[src/rtl/parity_frame_checker_sat_counter.sv]
// Saturating up-counter with a synchronous clear that takes effect before
// the increment, so clear and increment on the same edge yield 1.
module sat_counter #(
    parameter int W = 16
) (
    input  logic         clk,
    input  logic         rst,
    input  logic         clr,
    input  logic         inc,
    output logic [W-1:0] cnt
);

    logic [W-1:0] base;

    // Holds at the all-ones value instead of wrapping.
    function automatic logic [W-1:0] sat_inc(input logic [W-1:0] v);
        return (&v) ? v : v + W'(1);
    endfunction

    assign base = clr ? '0 : cnt;

    // Count register: clear first, then saturating increment.
    always_ff @(posedge clk or posedge rst) begin
        if (rst) begin
            cnt <= '0;
        end else begin
            cnt <= inc ? sat_inc(base) : base;
        end
    end

endmodule

[config.mk]
export PLATFORM = ihp-sg13g2
export DESIGN_NAME = sat_counter
export DESIGN_NICKNAME = d
export VERILOG_FILES = /design/src/rtl/parity_frame_checker_sat_counter.sv
export SDC_FILE = /design/constraint.sdc
export NUM_CORES = 1
export LEC_CHECK = 0
export BUFFER_PORTS_ARGS = -buffer_cell sg13g2_buf_2
export CAP_MARGIN = 20
export CORE_AREA = 17 17 80 83
export DETAILED_ROUTE_END_ITERATION = 10
export DIE_AREA = 0 0 97 100
export PLACE_DENSITY = 0.66
export SLEW_MARGIN = 30
export SYNTH_ARGS = -nofsm -noshare
export SYNTH_HDL_FRONTEND = slang
export SYNTH_SLANG_ARGS = --single-unit
[constraint.sdc]
create_clock -name clk -period 1.2 [get_ports clk]
set_input_delay 0.18 -clock clk [delete_from_list [all_inputs] [get_ports clk]]
set_output_delay 0.18 -clock clk [all_outputs]
set_load 0.02 [all_outputs]
==> results of run 1 <==
final timing paths:
kind / to / slack [ns]
hold / removal: cnt[0]$_DFF_PP0_ / 0.19
hold reg to reg: cnt[15]$_DFF_PP0_ / 0.35
min in group asynchronous: cnt[6]$_DFF_PP0_ / 0.45
max in group asynchronous: cnt[13]$_DFF_PP0_ / 0.72
setup / recovery: cnt[8]$_DFF_PP0_ / 0.1
setup reg to reg: cnt[8]$_DFF_PP0_ / 0.1
layout by cell type, fill, tap and decap left out, drive strengths merged:
| cell | n |
|---|---|
| nand3 | 3 |
| or4 | 1 |
| xor2 | 2 |
| nor3 | 6 |
| or2 | 1 |
| dfrbpq | 16 |
| and2 | 1 |
| buf | 45 |
| nand3b | 2 |
| a21oi | 6 |
| nand4 | 5 |
| nand2b | 1 |
| inv | 6 |
| o21ai | 11 |
| nor4 | 7 |
| mux2 | 1 |
| xnor2 | 8 |
| nor2 | 6 |
| and4 | 1 |
| nand2 | 10 |
| a21o | 1 |
timing repair:
action	in CTS	in global routing
setup buffers	0	5
gates resized for setup	0	1
setup endpoints to repair	0	12
Yosys cell counts, drive strengths merged:
cell	n	area, sq um
a21o	1	12.7
a21oi	6	54.4
and2	1	9.07
and4	1	14.5
buf	5	59.9
dfrbpq	16	784
inv	6	32.7
mux2	1	18.1
nand2	10	76.2
nand2b	1	9.07
nand3	3	27.2
nand3b	2	25.4
nand4	5	54.4
nor2	6	43.5
nor3	6	61.7
nor4	7	76.2
o21ai	11	99.8
or2	1	9.07
or4	1	14.5
xnor2	8	116
xor2	2	29.0
worst reg2reg max path, stage delays in order (launching register included):
cell,delay (ns)
dfrbpq_1,0.22
nand4_1,0.19
buf_1,0.15
nor2_1,0.09
nand3_1,0.09
buf_1,0.16
o21ai_1,0.07
cells by family (layout without fill, tap and decap cells):
logic type                after synthesis  count (layout)  synth area share, %
AOI/OAI and AO/OA                      18              18                 10.3
buffers and inverters                  11              51                 5.69
and+or+nand+nor                        44              44                 25.9
DFF                                    16              16                 48.2
muxes                                   1               1                 1.11
xor gates and xnor gates               10              10                 8.92
power breakdown:
| group | internal, W | total [W] | switching [W] |
|---|---|---|---|
| logic | 0.0000185 | 0.0000536 | 0.0000351 |
| registers | 0.000726 | 0.000730 | 0.00000367 |
| clock network | 0.0000822 | 0.000191 | 0.000109 |
final cells by class:
class                           instances  area, sq um
Clock buffer                            5         45.4
Multi-Input combinational cell         73          758
Fill cell                             230         1830
Inverter                                6         32.7
Sequential cell                        16          784
Timing Repair Buffer                   40          325
per-layer routing:
layer / wire length (um) / up-vias / GRT usage, %
Metal5: 0 / - / 0
Metal4: 92 / 0 / 0
Metal3: 1390 / 20 / 8.32
Metal2: 1640 / 372 / 12.5
Metal1: - / 447 / -
metrics by stage:
step                hold WS [ns]  instance area [sq um]
finish                     0.187                   1950
detailed placement         0.335                   1860
floorplan                  0.274                   1630
global placement           0.330                   1860
global route               0.169                   1950
CTS                        0.173                   1900
==> results.json, run 1 <==
{
  "drt_first_pass_iters": 4,
  "hp-class": "input port to register",
  "dr_total_vias": 839,
  "row_count": 16,
  "dp_hpwl_mm": 2.44,
  "hold_buffers": 0,
  "avgSynthCellArea_sq_um": 16.3,
  "grt_overflow": 0,
  "postRouteAntennaNets": 0,
  "finalNetCount": 146,
  "power.leakage_nw": 120,
  "clk_pin_slew_ns": 0.05,
  "clock_path_buffers": 2,
  "taps": 0,
  "critPathCaptureType": "register",
  "reg2reg_from": "cnt[6]$_DFF_PP0_",
  "dp_cells": 130,
  "setup_viol": 0,
  "dieHeight_um": 100,
  "criticalPathCategory": "register to register",
  "num_io_pins": 20,
  "power.total_w": 0.000975,
  "numCtsBuffers": 5,
  "antenna_found_initial": 0,
  "synth_warnings": 1,
  "cp.arrival_ns": 1.15,
  "synth_seq_area_share_pct": 48.2,
  "slew_headroom_pct": 90.9,
  "cp_top_family": "simple AND/OR/NAND/NOR gates",
  "max_cap_viol_count": 0,
  "finalCritPeriodShare_pct": 91.8,
  "critPathBufInv": 2,
  "cts_root_buffer": "buf_2",
  "top_regs": "cnt: 16 flops",
  "finalHoldViolCount": 0,
  "via_per_inst": 5.99,
  "largest_reg_flops": 16,
  "syn_to_final_growth_pct": 19.5,
  "drcViolationCount": 0,
  "top_register": "cnt",
  "whs_path_depth": 3,
  "crit_required_ns": 1.25,
  "drt_iter0_drc": 71,
  "setup_slack_ns": 0.0979,
  "die_x_um": 97,
  "synth_cell_type_count": 25,
  "core-area_sq_mm": 0.00377,
  "fin_worst_skew_ns": 0.00331,
  "clkSinkCount": 16,
  "synth_nets": 104,
  "peakVddDrop_mv": 5.92,
  "p_per_area_mw_per_mm2": 501,
  "status": "completed",
  "tns_ns": 0,
  "netlist_area_sq_mm": 0.00163,
  "path_cells": "nand4_1 > buf_1 > nor2_1 > nand3_1 > buf_1 > o21ai_1",
  "routed_wl_mm": 3.12,
  "r2r_cells": 6,
  "grt_max_degree": 9,
  "drive_above_1_share_pct": 19.3,
  "diodes": 0,
  "finalMaxSlewViolations": 0,
  "cp.depth": 6,
  "final_util_pct": 51.5,
  "grt_pass1_vias": 852,
  "crit_path_max_incr_delay_ns": 0.22,
  "crit_path_start": "cnt[6]$_DFF_PP0_",
  "initial_core_util_pct": 43.1,
  "final_cell_count_no_fill": 140,
  "h-tree-depth": 2,
  "grt_pass1_wl_mm": 5.19,
  "io_buffers": 19,
  "cpMostUsedCell": "buf_1",
  "finalWeightedCongestion": 0.471,
  "tritoncts": "done",
  "clock_latency_ns": 0.18,
  "drv_fanout": 0,
  "worstPathMaxFanout": 7,
  "crit_path_top_delay_cell": "dfrbpq_1",
  "grt.total_usage_pct": 5.06,
  "worst_pin_slew_ns": 0.229,
  "hp-start": "inc",
  "crit_path_start_kind": "register",
  "die_area_sq_mm": 0.00970,
  "ys_ff_latch": 16,
  "wl_per_cell_um": 22.3,
  "period_needed_ns": 1.10,
  "fmax_ghz": 0.907,
  "synthesis.instances": 100,
  "pre_cts_ws_ns": 0.0586
}
No activity file was read; power rests on OpenSTA's default activity.
==> inputs of run 2 (changes only) <==
==> constraint.sdc (replaced) <==
create_clock -name clk -period 1.1 [get_ports clk]
set_input_delay 0.165 -clock clk [delete_from_list [all_inputs] [get_ports clk]]
set_output_delay 0.165 -clock clk [all_outputs]
set_load 0.02 [all_outputs]
==> results.json, run 2 (synthesis gave the netlist of run 1 again) <==
{
  "finalHoldViolCount": 0,
  "status": "completed",
  "dieHeight_um": 100,
  "antenna_found_initial": 0,
  "clk_pin_slew_ns": 0.05,
  "via_per_inst": 5.90,
  "initial_core_util_pct": 43.1,
  "criticalPathCategory": "register to register",
  "cp.arrival_ns": 1.12,
  "power_frac_seq_pct": 74.1,
  "die_x_um": 97,
  "clockPowerShare_pct": 20.5,
  "max_cap_viol_count": 0,
  "finalNetCount": 154,
  "fin_worst_skew_ns": 0.00600,
  "hp-class": "input port to register",
  "crit_path_start_kind": "register",
  "clkSinkCount": 16,
  "grt_util_metal3_pct": 7.86,
  "drcViolationCount": 0,
  "p_switching_w": 0.000174,
  "power.total_w": 0.00108,
  "dr_total_vias": 873,
  "clock_latency_ns": 0.19,
  "period_needed_ns": 1.04,
  "critPathCaptureType": "register",
  "finalWeightedCongestion": 0.470,
  "drt_iter0_drc": 56,
  "fmax_ghz": 0.966,
  "grt.total_usage_pct": 5.28,
  "rrSetupSlack_ns": 0.06,
  "top_register": "cnt",
  "largest_reg_flops": 16,
  "diodes": 0,
  "drv_fanout": 0,
  "io_buffers": 19,
  "rsz0062_at_grt": "true",
  "grt_pass1_wl_mm": 5.32,
  "slew_headroom_pct": 90.8,
  "clock_path_buffers": 2,
  "num_io_pins": 20,
  "p_int_w": 0.000903,
  "h-tree-depth": 2,
  "routed_wl_mm": 3.33,
  "drt_first_pass_iters": 6,
  "setup_viol": 0,
  "core-area_sq_mm": 0.00377,
  "finalCritPeriodShare_pct": 94.2,
  "syn_to_final_growth_pct": 27.2,
  "top_regs": "cnt: 16 flops",
  "power.leakage_nw": 112,
  "grt_overflow": 0,
  "dp_hpwl_mm": 2.50,
  "global_route.peak_usage_layer": "Metal2",
  "p_per_area_mw_per_mm2": 520,
  "use_metal2_pct": 14.2,
  "tritoncts": "done",
  "use_metal4_pct": 0,
  "drive_above_1_share_pct": 25.0,
  "die_area_sq_mm": 0.00970,
  "cts_root_buffer": "buf_2",
  "wl_per_cell_um": 22.5,
  "taps": 0,
  "final_cell_mix": "buf_2 (26), buf_1 (26), dfrbpq_1 (15)",
  "row_count": 16,
  "grt_pass1_vias": 881,
  "tns_ns": 0,
  "grt_max_degree": 9,
  "switching_share_pct": 16.1,
  "worst_pin_slew_ns": 0.230,
  "finalMaxSlewViolations": 0,
  "postRouteAntennaNets": 0,
  "crit_required_ns": 1.18,
  "pwr-share-comb_pct": 5.4,
  "numCtsBuffers": 5,
  "peakVddDrop_mv": 5.20,
  "worstPathMaxFanout": 8
}
run 2: cell count changes in the layout (fill, tap and decap cells not counted), moves of 2 or more:
cell    before  now
buf_1       21   26
buf_2       24   26
nor4_1       7    3
nor4_2       0    4
run 2: final timing paths:
check                                        from                end  cells past startpoint
worst max register to register  cnt[10]$_DFF_PP0_  cnt[14]$_DFF_PP0_                      5
worst min-delay path                          inc   cnt[0]$_DFF_PP0_                      3
worst min register to register   cnt[1]$_DFF_PP0_   cnt[1]$_DFF_PP0_                      2
worst max-delay path            cnt[10]$_DFF_PP0_  cnt[14]$_DFF_PP0_                      5
max in group asynchronous                     rst   cnt[3]$_DFF_PP0_                      3
min in group asynchronous                     rst   cnt[5]$_DFF_PP0_                      3
run 2: critical path, cell delays in order (launching register included):
cell and delay, ns:
dfrbpq_1 0.24, nand3_1 0.17, nor3_2 0.23, buf_1 0.12, and2_1 0.08, or4_1 0.08
run 2: layer usage:
metal   part of all wire (%)  vias to the layer above  wire, um
Metal1                     -                      468         -
Metal2                    55                      388      1840
Metal3                    43                       17      1430
Metal4                   2.0                        0        67
Metal5                     0                        -         0
run 2: what timing repair did:
item | CTS | global route
gates cloned | 0 | 0
gates resized for setup | 0 | 10
hold buffers | 0 | 0
setup buffers | 0 | 7
pin swaps | 1 | 6
setup endpoints to repair | 2 | 15
run 2: cell type report:
cell class / instances / area, sq um
clock buffer: 5 / 45.4
fill: 230 / 1700
inverter: 6 / 32.7
multi-input combinational: 73 / 813
sequential: 16 / 786
timing repair buffer: 48 / 394
run 2: metrics by stage:
stage	utilization [%]	instance area [sq um]	setup slack [ns]	hold slack (ns)	instances
2_1_floorplan	-	1630	0.0511	0.259	100
3_3_place_gp	50.3	1900	0.0414	0.322	136
3_5_place_dp	50.3	1900	-0.00180	0.340	136
4_1_cts	51.5	1950	0.0115	0.155	141
5_1_grt	54.9	2070	-0.0144	0.142	148
6_report	54.9	2070	0.0643	0.158	148
run 2: power by group through the flow:
stage | Sequential [W] | Combinational, W | Clock (W)
finish | 0.000797 | 0.0000582 | 0.000221
global route | 0.000797 | 0.0000656 | 0.000254
CTS | 0.000797 | 0.0000559 | 0.000223
detailed placement | 0.000809 | 0.0000557 | 0
global placement | 0.000808 | 0.0000539 | 0
floorplan | 0.000814 | 0.0000262 | 0
